--- config.mk ---
export PLATFORM = ihp-sg13g2
export DESIGN_NAME = pcpi_matrix_issuer
export DESIGN_NICKNAME = d
export VERILOG_FILES = /design/src/rtl/pcpi_mm_pkg.sv /design/src/rtl/pcpi_mm_insn_enc.sv /design/src/rtl/pcpi_matrix_issuer.sv
export SDC_FILE = /design/constraint.sdc
export NUM_CORES = 1
export LEC_CHECK = 0
export ABC_AREA = 1
export ABC_CLOCK_PERIOD_IN_PS = 1380
export BUFFER_PORTS_ARGS = -buffer_cell sg13g2_buf_2
export CAP_MARGIN = 5
export CORE_MARGIN = 20
export CORE_UTILIZATION = 54
export DETAILED_ROUTE_END_ITERATION = 16
export GPL_TIMING_DRIVEN = 1
export HOLD_SLACK_MARGIN = 0.03
export PLACE_DENSITY = 0.9
export SETUP_SLACK_MARGIN = 0.5
export SYNTH_ARGS = -nofsm -noshare
export SYNTH_HDL_FRONTEND = slang
export SYNTH_SLANG_ARGS = --single-unit
--- constraint.sdc ---
create_clock -name clk -period 1.38 [get_ports clk]
set_input_delay 0.276 -clock clk [delete_from_list [all_inputs] [get_ports clk]]
set_output_delay 0.276 -clock clk [all_outputs]
set_load 0.02 [all_outputs]
--- src/rtl/pcpi_mm_pkg.sv ---
// Shared constants and FSM state type for the PCPI matrix-coprocessor issuer.
// Latency: none (declarations only).
// Backpressure: n/a.
package pcpi_mm_pkg;

  // Major opcode for every insn sent to the coprocessor.
  localparam logic [6:0] OPC_CUSTOM0 = 7'b0001011;

  // funct3 selects the coprocessor operation.
  localparam logic [2:0] F3_LOAD  = 3'b000;
  localparam logic [2:0] F3_CLEAR = 3'b101;
  localparam logic [2:0] F3_START = 3'b111;

  // Shadow bank layout: matrix A, matrix B, bias vector, then a single threshold.
  localparam logic [4:0] A_BASE      = 5'd0;
  localparam logic [4:0] B_BASE      = 5'd9;
  localparam logic [4:0] BIAS_BASE   = 5'd18;
  localparam logic [4:0] THRESH_ADDR = 5'd27;

  typedef enum logic [2:0] {
    ST_IDLE,
    ST_SCAN,
    ST_LOAD,
    ST_START,
    ST_SETTLE,
    ST_WAIT,
    ST_CLEAR,
    ST_DONE
  } state_e;

endpackage

--- src/rtl/pcpi_mm_insn_enc.sv ---
// Packs {funct3, addr, value} into a custom-0 PCPI instruction word.
// Latency: purely combinational.
// Backpressure: none.
// Ports: funct3_i/addr_i/value_i fields in, insn_o = {0, value, funct3, addr, OPC_CUSTOM0}.
module pcpi_mm_insn_enc
  import pcpi_mm_pkg::*;
(
  input  logic [2:0]  funct3_i,
  input  logic [4:0]  addr_i,
  input  logic [15:0] value_i,
  output logic [31:0] insn_o
);

  assign insn_o = {1'b0, value_i, funct3_i, addr_i, OPC_CUSTOM0};

endmodule

--- src/rtl/pcpi_matrix_issuer.sv ---
// PCPI initiator: streams one LOAD per dirty shadow entry, then START, captures the result, then CLEAR.
// Latency: 28 scan cycles + 1 per accepted LOAD + 3 (START/SETTLE/DONE) + responder stalls.
// Backpressure: LOAD and CLEAR hold pcpi_valid/pcpi_insn stable until pcpi_ready; START is a 1-cycle pulse.
// Ports: cfg_we/cfg_addr/cfg_wdata write the shadow bank in IDLE; go starts a sequence; busy/done/
//   result/result_valid/err_timeout report status; pcpi_* is the coprocessor initiator interface.
// Optional: define PCPI_ISSUER_TIMEOUT_EN to bound the result wait to TIMEOUT_CYCLES (sets err_timeout).
module pcpi_matrix_issuer
  import pcpi_mm_pkg::*;
#(
  parameter int NUM_REGS       = 28,
  parameter int VALUE_W        = 16,   // must stay 16: occupies insn[30:15]
  parameter int TIMEOUT_CYCLES = 64
) (
  input  logic        clk,
  input  logic        resetn,
  input  logic        cfg_we,
  input  logic [4:0]  cfg_addr,
  input  logic [15:0] cfg_wdata,
  input  logic        go,
  output logic        busy,
  output logic        done,
  output logic [31:0] result,
  output logic        result_valid,
  output logic        err_timeout,
  output logic        pcpi_valid,
  output logic [31:0] pcpi_insn,
  input  logic        pcpi_wr,
  input  logic [31:0] pcpi_rd,
  input  logic        pcpi_wait,
  input  logic        pcpi_ready
);

  localparam logic [4:0] LAST_IDX = 5'(NUM_REGS - 1);

  state_e              state_q, state_d;
  logic [4:0]          idx_q, idx_d;
  logic [31:0]         result_q, result_d;
  logic                result_valid_q, result_valid_d;
  logic [VALUE_W-1:0]  bank_q [NUM_REGS];
  logic [NUM_REGS-1:0] dirty_q;

  logic                cfg_wr_en;
  logic                load_ack;
  logic                enc_vld;
  logic [2:0]          enc_f3;
  logic [4:0]          enc_addr;
  logic [VALUE_W-1:0]  enc_val;
  logic [31:0]         enc_insn;

`ifdef PCPI_ISSUER_TIMEOUT_EN
  localparam int          TMO_W    = $clog2(TIMEOUT_CYCLES) + 1;
  localparam logic [TMO_W-1:0] TMO_LAST = TMO_W'(TIMEOUT_CYCLES - 1);
  logic [TMO_W-1:0] tmo_q, tmo_d;
  logic             err_q, err_d;
`endif

  // Writes land only while idle; out-of-range indices are dropped rather than aliased.
  assign cfg_wr_en = cfg_we && (state_q == ST_IDLE) && ({27'd0, cfg_addr} < 32'(NUM_REGS));

  always_comb begin
    state_d        = state_q;
    idx_d          = idx_q;
    result_d       = result_q;
    result_valid_d = result_valid_q;
    load_ack       = 1'b0;
    enc_vld        = 1'b0;
    enc_f3         = F3_LOAD;
    enc_addr       = 5'd0;
    enc_val        = '0;
`ifdef PCPI_ISSUER_TIMEOUT_EN
    tmo_d          = tmo_q;
    err_d          = err_q;
`endif

    case (state_q)
      ST_IDLE: begin
        if (go) begin
          state_d        = ST_SCAN;
          idx_d          = 5'd0;
          result_valid_d = 1'b0;
`ifdef PCPI_ISSUER_TIMEOUT_EN
          err_d          = 1'b0;
`endif
        end
      end

      ST_SCAN: begin
        if (dirty_q[idx_q]) begin
          state_d = ST_LOAD;
        end else if (idx_q == LAST_IDX) begin
          state_d = ST_START;
        end else begin
          idx_d = idx_q + 5'd1;
        end
      end

      ST_LOAD: begin
        enc_vld  = 1'b1;
        enc_addr = idx_q;
        enc_val  = bank_q[idx_q];
        if (pcpi_ready) begin
          load_ack = 1'b1;
          state_d  = ST_SCAN;
          // The last entry is revisited once in SCAN (now clean), which keeps a
          // valid-low gap before START and terminates the scan there.
          if (idx_q != LAST_IDX) begin
            idx_d = idx_q + 5'd1;
          end
        end
      end

      ST_START: begin
        enc_vld = 1'b1;
        enc_f3  = F3_START;
        state_d = ST_SETTLE;
      end

      // pcpi_ready here still reflects the coprocessor's view before START; ignore it.
      ST_SETTLE: begin
        state_d = ST_WAIT;
`ifdef PCPI_ISSUER_TIMEOUT_EN
        tmo_d   = '0;
`endif
      end

      ST_WAIT: begin
        if (pcpi_ready) begin
          if (pcpi_wr) begin
            result_d       = pcpi_rd;
            result_valid_d = 1'b1;
          end
          state_d = ST_CLEAR;
        end
`ifdef PCPI_ISSUER_TIMEOUT_EN
        else if (tmo_q == TMO_LAST) begin
          err_d   = 1'b1;
          state_d = ST_CLEAR;
        end else begin
          tmo_d = tmo_q + 1'b1;
        end
`endif
      end

      ST_CLEAR: begin
        enc_vld = 1'b1;
        enc_f3  = F3_CLEAR;
        if (pcpi_ready) begin
          state_d = ST_DONE;
        end
      end

      ST_DONE: begin
        state_d = ST_IDLE;
      end

      default: begin
        state_d = ST_IDLE;
      end
    endcase
  end

  always_ff @(posedge clk or negedge resetn) begin
    if (!resetn) begin
      state_q        <= ST_IDLE;
      idx_q          <= 5'd0;
      result_q       <= 32'd0;
      result_valid_q <= 1'b0;
`ifdef PCPI_ISSUER_TIMEOUT_EN
      tmo_q          <= '0;
      err_q          <= 1'b0;
`endif
    end else begin
      state_q        <= state_d;
      idx_q          <= idx_d;
      result_q       <= result_d;
      result_valid_q <= result_valid_d;
`ifdef PCPI_ISSUER_TIMEOUT_EN
      tmo_q          <= tmo_d;
      err_q          <= err_d;
`endif
    end
  end

  // Shadow bank and dirty bits. cfg writes (IDLE) and load acks (LOAD) never coincide.
  always_ff @(posedge clk or negedge resetn) begin
    if (!resetn) begin
      dirty_q <= '0;
      for (int i = 0; i < NUM_REGS; i++) begin
        bank_q[i] <= '0;
      end
    end else begin
      if (load_ack) begin
        dirty_q[idx_q] <= 1'b0;
      end
      if (cfg_wr_en) begin
        bank_q[cfg_addr]  <= cfg_wdata;
        dirty_q[cfg_addr] <= 1'b1;
      end
    end
  end

  pcpi_mm_insn_enc u_enc (
    .funct3_i (enc_f3),
    .addr_i   (enc_addr),
    .value_i  (enc_val),
    .insn_o   (enc_insn)
  );

  // Outputs decode straight from state so pcpi_valid falls with the async reset.
  assign busy         = (state_q != ST_IDLE);
  assign done         = (state_q == ST_DONE);
  assign pcpi_valid   = enc_vld;
  assign pcpi_insn    = enc_vld ? enc_insn : 32'd0;
  assign result       = result_q;
  assign result_valid = result_valid_q;

`ifdef PCPI_ISSUER_TIMEOUT_EN
  assign err_timeout = err_q;
  logic unused_ok;
  assign unused_ok = pcpi_wait;
`else
  assign err_timeout = 1'b0;
  // pcpi_wait is informational only; the wait is unbounded in this build.
  logic unused_ok;
  assign unused_ok = ^{pcpi_wait, 32'(TIMEOUT_CYCLES)};
`endif

endmodule

==> results.cfg, run 1 <==
[synthesis]
synth.avg_cell_area_sq_um = 17.9
synth_area_sq_mm = 0.0428
synth.distinct_cells = 36
synth_area_leaders = dfrbpq_1 (59%), o21ai_1 (10%), nand2_1 (9.4%)
synthDominantCellAreaShare_pct = 59.2
yosysMostFrequentCell = nand2_1
synth_warnings = 1
synth_ff_type = dfrbpq_1
yosysTopAreaCell = dfrbpq_1
synthCells = 2396
synthTopCellsByCount = nand2_1 (552), dfrbpq_1 (517), o21ai_1 (483)
yosysSeqAreaShare_pct = 59.2
ys_ff_latch = 517

[route]
vias = 28800
firstDrtPassIters = 6
drt-metal2-wl_microns = 68200
wl_microns = 184000
routedWlPerCell_microns = 58.9
drt_iter0_drc = 5102
ant_nets = 0
dr_wl_metal3_microns = 62800
route.detailed.drc = 0
metal4_length_microns = 50300
vias_per_cell = 9.20

[layout]
fin_area_sq_mm = 0.0614
area_delta_synth_final_pct = 43.5
fillers = 1982
final_util_pct = 79.1
finalNetCount = 3174
antenna_cells = 0
layout-drive-gt1-share_pct = 33.6

[place]
dpl_cell_area_sq_mm = 0.0474
gp_congestion = 0.515
post-place-ws_ns = -0.801
place.port_buffers = 121
dp_hpwl_microns = 79400

[grt]
overflow = 0
antenna_found_initial = 0
grt_pass1_vias = 24600
grt_use_total_pct = 19.0
grt_pass1_wl_microns = 218000
grt_max_degree = 17

[pwr]
power.density_mw_per_mm2 = 872
ir_drop_mv = 22.9
power.leakage_nw = 1850

[critical_path]
start_kind = register
r2r_start = idx_q[0]$_DFFE_PN0P_
critPathKind = reg -> out
path_cells = buf_8 > inv_8 > nor2_2 > buf_8 > buf_2 > a22oi_1 > a21oi_1 > or3_1 > nor3_2 > buf_2 > nor2_2 > buf_8
startpoint = idx_q[0]$_DFFE_PN0P_
cpPeakStageDelay_ns = 0.24
cp_top_family = buffers and inverters
cp_max_fo = 6
cp.arrival_ns = 2.07
critPathSlowestCell = dfrbpq_2
path_buf_inv = 6
critPathMostFrequentCell = buf_8
end_kind = output port
crit_required_ns = 1.10

[sta]
finalSetupTns_ns = -127.19
period_needed_ns = 2.34
drv_slew = 0
drv_fanout = 1
whs_ns = 0.143
fin_skew_ns = 0.0190
rsz0062_at_grt = true
finalHoldViolCount = 0
max-slew-margin-rel_pct = 81.7
worstMarginPinSlew_ns = 0.460
fmax_mhz = 427
post-route-period-util_pct = 170
setup_viol = 540
worst_slack_ns = -0.963

[outcome]
status = complete, but fails checks
violations = fanout limit, setup timing

[floorplan]
core_sq_mm = 0.0776
initial_core_util_pct = 55.1
fp.dieW_microns = 321
die_area_sq_mm = 0.103
num_tap_cells = 0
die_y_microns = 321
io_pins = 129
num_rows = 73

[clock_network]
clk_latency_ns = 0.34
clock_sinks = 517
cts-root-buf = buf_16
cts-buffers-inserted = 82
postCtsHoldBufs = 0
max-clock-path-buffers = 3
cts_tree = done
h-tree-depth = 4
clkTransAtPathRegs_ns = 0.03

[worst_hold_path]
hp-start = pcpi_rd[17]
hold_path.class = in -> reg

[run]
maxCapViolations = 0
==> per-layer routing <==
layer / track usage [%] / share of wire [%]
Metal3: 23.1 / 34
Metal4: 10.5 / 27
Metal5: 0.219 / 1.6
Metal2: 45.5 / 37
==> what timing repair did <==
item | 4_1_cts | 5_1_grt
cloned | 0 | 0
endpoints found under the setup margin | 616 | 670
pin swaps | 74 | 94
setup buffers | 112 | 95
resized for setup | 493 | 376
==> through the flow <==
| step | std cells | total power [mW] |
|---|---|---|
| 2_1_floorplan | 2401 | 30.5 |
| 3_3_place_gp | 2818 | 32.8 |
| 3_5_place_dp | 2823 | 33.3 |
| 4_1_cts | 3033 | 49.7 |
| 5_1_grt | 3128 | 54.0 |
| 6_report | 3128 | 53.5 |
==> power breakdown <==
group / switching, mW / internal (mW) / total [mW]
registers: 2.07 / 25.2 / 27.3
logic: 6.16 / 4.20 / 10.4
clock network: 5.65 / 10.3 / 15.9
total: 13.9 / 39.7 / 53.5
==> cells by family (layout without fill, tap and decap cells) <==
family | count (synthesis) | count (layout) | synth area share (%)
flops | 517 | 517 | 59.2
compound gates | 824 | 824 | 18.6
mux | 32 | 32 | 1.36
buf+inv | 304 | 1031 | 7.84
other cells | 1 | 6 | 0.0170
xor+xnor | 1 | 1 | 0.0339
simple gates | 717 | 717 | 12.9
==> path summary, 6_finish.rpt <==
path                                      endpoint  slack [ns]  cells after the start
setup / recovery                     pcpi_insn[27]       -0.96                     12
hold / removal              result[17]$_DFFE_PN0P_        0.14                      2
setup reg to reg              idx_q[2]$_DFFE_PN0P_       -0.54                     14
hold reg to reg             bank_q[58]$_DFFE_PN0P_        0.29                      2
max in group asynchronous  bank_q[197]$_DFFE_PN0P_        0.31                      5
min in group asynchronous  bank_q[141]$_DFFE_PN0P_        0.41                      2
==> registers in the layout, summed over array words and instances (netlist names) <==
name	count
result	32
result_valid	1
state_q	3
bank_q	448
idx_q	5
dirty_q	28
==> layout by cell type, fill, tap and decap left out, types with 3 or more instances in the layout <==
cell type / count
a21o_1: 7
a21oi_1: 64
a21oi_2: 50
a221oi_1: 17
a22oi_1: 203
and2_2: 4
buf_1: 307
buf_16: 239
buf_2: 194
buf_4: 52
buf_8: 196
dfrbpq_1: 510
dfrbpq_2: 7
inv_1: 28
inv_2: 6
inv_4: 7
mux2_1: 32
nand2_1: 335
nand2_2: 232
nand2b_1: 3
nand3_1: 38
nor2_1: 21
nor2_2: 29
nor2b_1: 13
nor2b_2: 4
nor3_2: 17
nor4_2: 13
o21ai_1: 483
tielo: 6
==> area by class of cell <==
type | count | area, sq um | share of cell area (%)
sequential | 517 | 25300 | 41.3
multi-input combinational | 1574 | 15500 | 25.2
tie | 6 | 43.5 | 0.0709
clock buffer | 98 | 4420 | 7.21
timing repair buffer | 890 | 15800 | 25.7
inverter | 43 | 308 | 0.503
==> worst register-to-register path: cells and delay by family, from the launching register on <==
kind                   cells  stage delay, ns
buffers and inverters      6            0.55
AOI/OAI and AO/OA          3            0.40
and+or+nand+nor            5            0.59
DFF                        1            0.23
No activity file was read; power rests on OpenSTA's default activity.
==> run 2: changes to the inputs <==
- CORE_ASPECT_RATIO: default -> 0.7
==> results.cfg, run 2 (synthesis results as in run 1) <==
[outcome]
status = complete, but fails checks
violations = fanout limit, setup timing

[place]
gp_congestion = 0.535
place.port_buffers = 121
dp_hpwl_microns = 79900
dp.cells = 2808

[clock_network]
cts_tree = done
clkTransAtPathRegs_ns = 0.03
cts-root-buf = buf_16
h-tree-depth = 4
cts-buffers-inserted = 82
max-clock-path-buffers = 3
clk_latency_ns = 0.35
clock_sinks = 517

[floorplan]
io_pins = 129
die_y_microns = 276
initial_core_util_pct = 55.2
fp.dieW_microns = 376
die_area_sq_mm = 0.104
num_rows = 61
num_tap_cells = 0
core_sq_mm = 0.0775

[layout]
layout_commonest_cell = dfrbpq_1
finalNetCount = 3144
antenna_cells = 0
area_delta_synth_final_pct = 42.3
max_flop_register = bank_q
largest_reg_flops = 448
fillers = 2326
layout-drive-gt1-share_pct = 32.2
final_util_pct = 78.6
final_cell_mix = dfrbpq_1 (510), o21ai_1 (483), nand2_1 (398)
post_layout_nonfiller_instances = 3098

[critical_path]
end_kind = output port
cp_max_fo = 8
crit_required_ns = 1.10
cp.arrival_ns = 1.91
start_kind = register
critPathKind = reg -> out

[route]
vias_per_cell = 8.65
routedWlPerCell_microns = 54.5
ant_nets = 0
route.detailed.drc = 0
drt_iter0_drc = 3895
wl_microns = 169000
vias = 26800
firstDrtPassIters = 6

[sta]
finalSetupTns_ns = -121.52
setup_viol = 540
worstMarginPinSlew_ns = 0.458
drv_slew = 0
drv_fanout = 1
period_needed_ns = 2.18
worst_slack_ns = -0.802
finalHoldViolCount = 0
fin_skew_ns = 0.0150
rsz0062_at_grt = true
max-slew-margin-rel_pct = 81.7
post-route-period-util_pct = 158
fmax_mhz = 458

[grt]
overflow = 0
grt_pass1_vias = 23600
grt_pass1_wl_microns = 209000
grt_max_degree = 17
antenna_found_initial = 0
grt_use_total_pct = 17.8

[run]
maxCapViolations = 0

[pwr]
power.leakage_nw = 1790
ir_drop_mv = 26.9
total_power_mw = 52.9
power.density_mw_per_mm2 = 869

[worst_hold_path]
hold_path.class = in -> reg
## run 2: layout make-up
cell class	count	area, sq um	share of cell area (%)
Clock buffer	98	4420	7.27
Inverter	43	310	0.510
Multi-Input combinational cell	1574	15300	25.2
Sequential cell	517	25300	41.6
Tie cell	6	43.5	0.0715
Timing Repair Buffer	860	15400	25.4
## run 2: path summary, 6_finish.rpt
path	from	to	slack, ns	cells after the start
worst max-delay path	idx_q[0]$_DFFE_PN0P_	pcpi_insn[25]	-0.80	10
worst min-delay path	pcpi_rd[2]	result[2]$_DFFE_PN0P_	0.14	2
worst max register to register	idx_q[0]$_DFFE_PN0P_	state_q[0]$_DFFE_PN0P_	-0.46	18
worst min register to register	bank_q[100]$_DFFE_PN0P_	bank_q[100]$_DFFE_PN0P_	0.29	2
max in group asynchronous	resetn	bank_q[76]$_DFFE_PN0P_	0.35	5
min in group asynchronous	resetn	bank_q[126]$_DFFE_PN0P_	0.46	2
## run 2: repair_timing
item | CTS | global route
resized for setup | 473 | 230
gates cloned | 0 | 0
endpoints found under the hold margin | 0 | 0
endpoints found under the setup margin | 582 | 598
hold buffers | 0 | 0
setup buffers | 120 | 72
pin swaps | 89 | 104
## run 2: metal layers
| metal | wire length, microns | track usage, % |
|---|---|---|
| Metal3 | 61100 | 24.7 |
| Metal2 | 67400 | 42.6 |
| Metal4 | 38300 | 5.82 |
| Metal5 | 2070 | 0.616 |
## run 2: through the flow
step / setup slack [ns] / area [sq um] / hold WS [ns]
after floorplan: 0.0526 / 44300 / 0.265
after global placement: -0.329 / 48000 / 0.275
after detailed placement: -0.365 / 48000 / 0.281
after CTS: -0.621 / 58000 / 0.0849
after global routing: -0.895 / 60900 / 0.0973
final: -0.802 / 60900 / 0.141
## run 2: critical path, cell delays in order, from the launching register on
cell and delay, ns:
dfrbpq_2 0.25, inv_4 0.05, nor2_2 0.15, buf_1 0.13
buf_4 0.16, buf_2 0.15, a22oi_1 0.13, a21oi_1 0.20
nor4_2 0.12, a21oi_2 0.10, buf_4 0.13
## run 2: where the power goes
part           switching (mW)  total [mW]  internal, mW
combinational            5.64        10.0          4.37
sequential               1.86        27.1          25.2
clock                    5.53        15.8          10.3
total                    13.0        52.9          39.8
==> run 3: changes to the inputs <==
- SETUP_SLACK_MARGIN: 0.5 -> 0.1
==> results.cfg, run 3 (synthesis results as in run 1) <==
[layout]
area_delta_synth_final_pct = 44.3
max_flop_register = bank_q
layout_commonest_cell = dfrbpq_1
largest_reg_flops = 448
final_cell_mix = dfrbpq_1 (511), o21ai_1 (483), nand2_1 (361)
antenna_cells = 0
ff_latch_area_sq_mm = 0.0253
layout-drive-gt1-share_pct = 32.4
fillers = 2209
multi_input_area_sq_mm = 0.0153
finalNetCount = 3179

[critical_path]
cp_top_family = simple AND/OR/NAND/NOR gates
critPathKind = reg -> out
cp_max_fo = 7
crit_required_ns = 1.10
critPathMostFrequentCell = buf_16
critPathSlowestCell = nor3_2
path_buf_inv = 5
cp.arrival_ns = 1.96
start_kind = register
path_cells = nand2_2 > inv_4 > buf_16 > buf_16 > a22oi_1 > a21oi_1 > nand2b_1 > nor3_2 > buf_2 > nor2_2 > buf_8
end_kind = output port
cpPeakStageDelay_ns = 0.25

[outcome]
status = complete, but fails checks
violations = fanout limit, setup timing

[route]
ant_nets = 0
vias = 27000
routedWlPerCell_microns = 54.8
drt_iter0_drc = 4629
vias_per_cell = 8.61
route.detailed.drc = 0
firstDrtPassIters = 6
wl_microns = 172000

[grt]
antenna_found_initial = 0
grt_use_metal3_pct = 24.9
overflow = 0
grt_max_degree = 17
globalRoutemetal4Util_pct = 5.84
grt_pass1_wl_microns = 207000
grt.busiest_layer = Metal2
grt_use_metal2_pct = 41.6
grt_use_total_pct = 17.6
grt_pass1_vias = 23600

[floorplan]
initial_core_util_pct = 55.2
core_sq_mm = 0.0775
die_area_sq_mm = 0.104
num_rows = 61
io_pins = 129
num_tap_cells = 0
fp.dieW_microns = 376
die_y_microns = 276

[sta]
rsz0062_at_grt = true
max-slew-margin-rel_pct = 75.5
fin_skew_ns = 0.0372
drv_fanout = 1
drv_slew = 0
whs_ns = 0.146
worst_slack_ns = -0.858
setup_viol = 522
finalSetupTns_ns = -105.69
finalHoldViolCount = 0
period_needed_ns = 2.24
fmax_mhz = 447
worstMarginPinSlew_ns = 0.615
post-route-period-util_pct = 162

[place]
gp_congestion = 0.550
place.port_buffers = 121
dp_hpwl_microns = 80900

[clock_network]
h-tree-depth = 4
max-clock-path-buffers = 3
clk_latency_ns = 0.36
clkTransAtPathRegs_ns = 0.02
cts-root-buf = buf_16
clock_sinks = 517
cts-buffers-inserted = 82
cts_tree = done

[pwr]
power.leakage_nw = 1770
ir_drop_mv = 11.0
p_switching_mw = 13.1
p_comb_share_pct = 18.7
seqPwrFrac_pct = 51.4
clkPwrFrac_pct = 29.9
p_int_mw = 39.7
p_sw_share_pct = 24.8
power.density_mw_per_mm2 = 856

[run]
maxCapViolations = 0

[worst_hold_path]
hold_path.class = in -> reg
==> run 3: cell types whose count changed in the layout (fill, tap and decap cells not counted), moves of 19 or more <==
| cell | change |
|---|---|
| buf_2 | -20 |
| buf_8 | +19 |
| buf_1 | +24 |
| nand2_2 | +37 |
| nand2_1 | -37 |
==> run 3: stage by stage <==
step / cells / area [sq um] / power, mW / util, % / worst slack, ns
after floorplan: 2401 / 43400 / 30.4 / - / 0.0526
after global placement: 2836 / 47800 / 32.9 / 61.7 / -0.413
after detailed placement: 2836 / 47800 / 33.5 / 61.7 / -0.419
after CTS: 3016 / 57200 / 49.5 / 73.8 / -0.591
after global routing: 3133 / 61700 / 53.5 / 79.7 / -0.977
final: 3133 / 61700 / 52.8 / 79.7 / -0.858
==> run 3: path summary, 6_finish.rpt <==
| check | startpoint | to | slack, ns | depth (start not counted) |
|---|---|---|---|---|
| setup / recovery | idx_q[0]$_DFFE_PN0P_ | pcpi_insn[30] | -0.86 | 11 |
| hold / removal | pcpi_rd[11] | result[11]$_DFFE_PN0P_ | 0.15 | 2 |
| setup reg to reg | state_q[0]$_DFFE_PN0P_ | bank_q[385]$_DFFE_PN0P_ | -0.42 | 13 |
| hold reg to reg | bank_q[422]$_DFFE_PN0P_ | bank_q[422]$_DFFE_PN0P_ | 0.28 | 2 |
| max in group asynchronous | resetn | bank_q[299]$_DFFE_PN0P_ | 0.45 | 4 |
| min in group asynchronous | resetn | bank_q[38]$_DFFE_PN0P_ | 0.36 | 2 |
==> run 3: layer usage <==
layer / share of wire (%) / wire (microns)
Metal2: 39 / 67000
Metal3: 36 / 61700
Metal4: 23 / 39700
Metal5: 2.0 / 3360
==> run 3: layout make-up <==
cell class                      instances  share of cell area [%]
Sequential cell                       517                    41.0
Timing Repair Buffer                  895                    26.4
Multi-Input combinational cell       1574                    24.8
Clock buffer                           98                    7.16
Inverter                               43                   0.482
Tie cell                                6                  0.0705
==> run 3: repair_timing <==
action,CTS,global route
cloned,0,0
gates resized for setup,426,376
pin swaps,76,87
endpoints found under the setup margin,544,546
hold buffers,0,0
setup buffers,82,117
==> run 3: power groups by stage <==
| stage | Clock, mW | Combinational, mW | Sequential, mW |
|---|---|---|---|
| after floorplan | 0 | 3.96 | 26.4 |
| after global placement | 0 | 6.44 | 26.5 |
| after detailed placement | 0 | 6.83 | 26.6 |
| after CTS | 15.0 | 7.92 | 26.6 |
| after global routing | 16.0 | 10.2 | 27.2 |
| final | 15.8 | 9.89 | 27.2 |
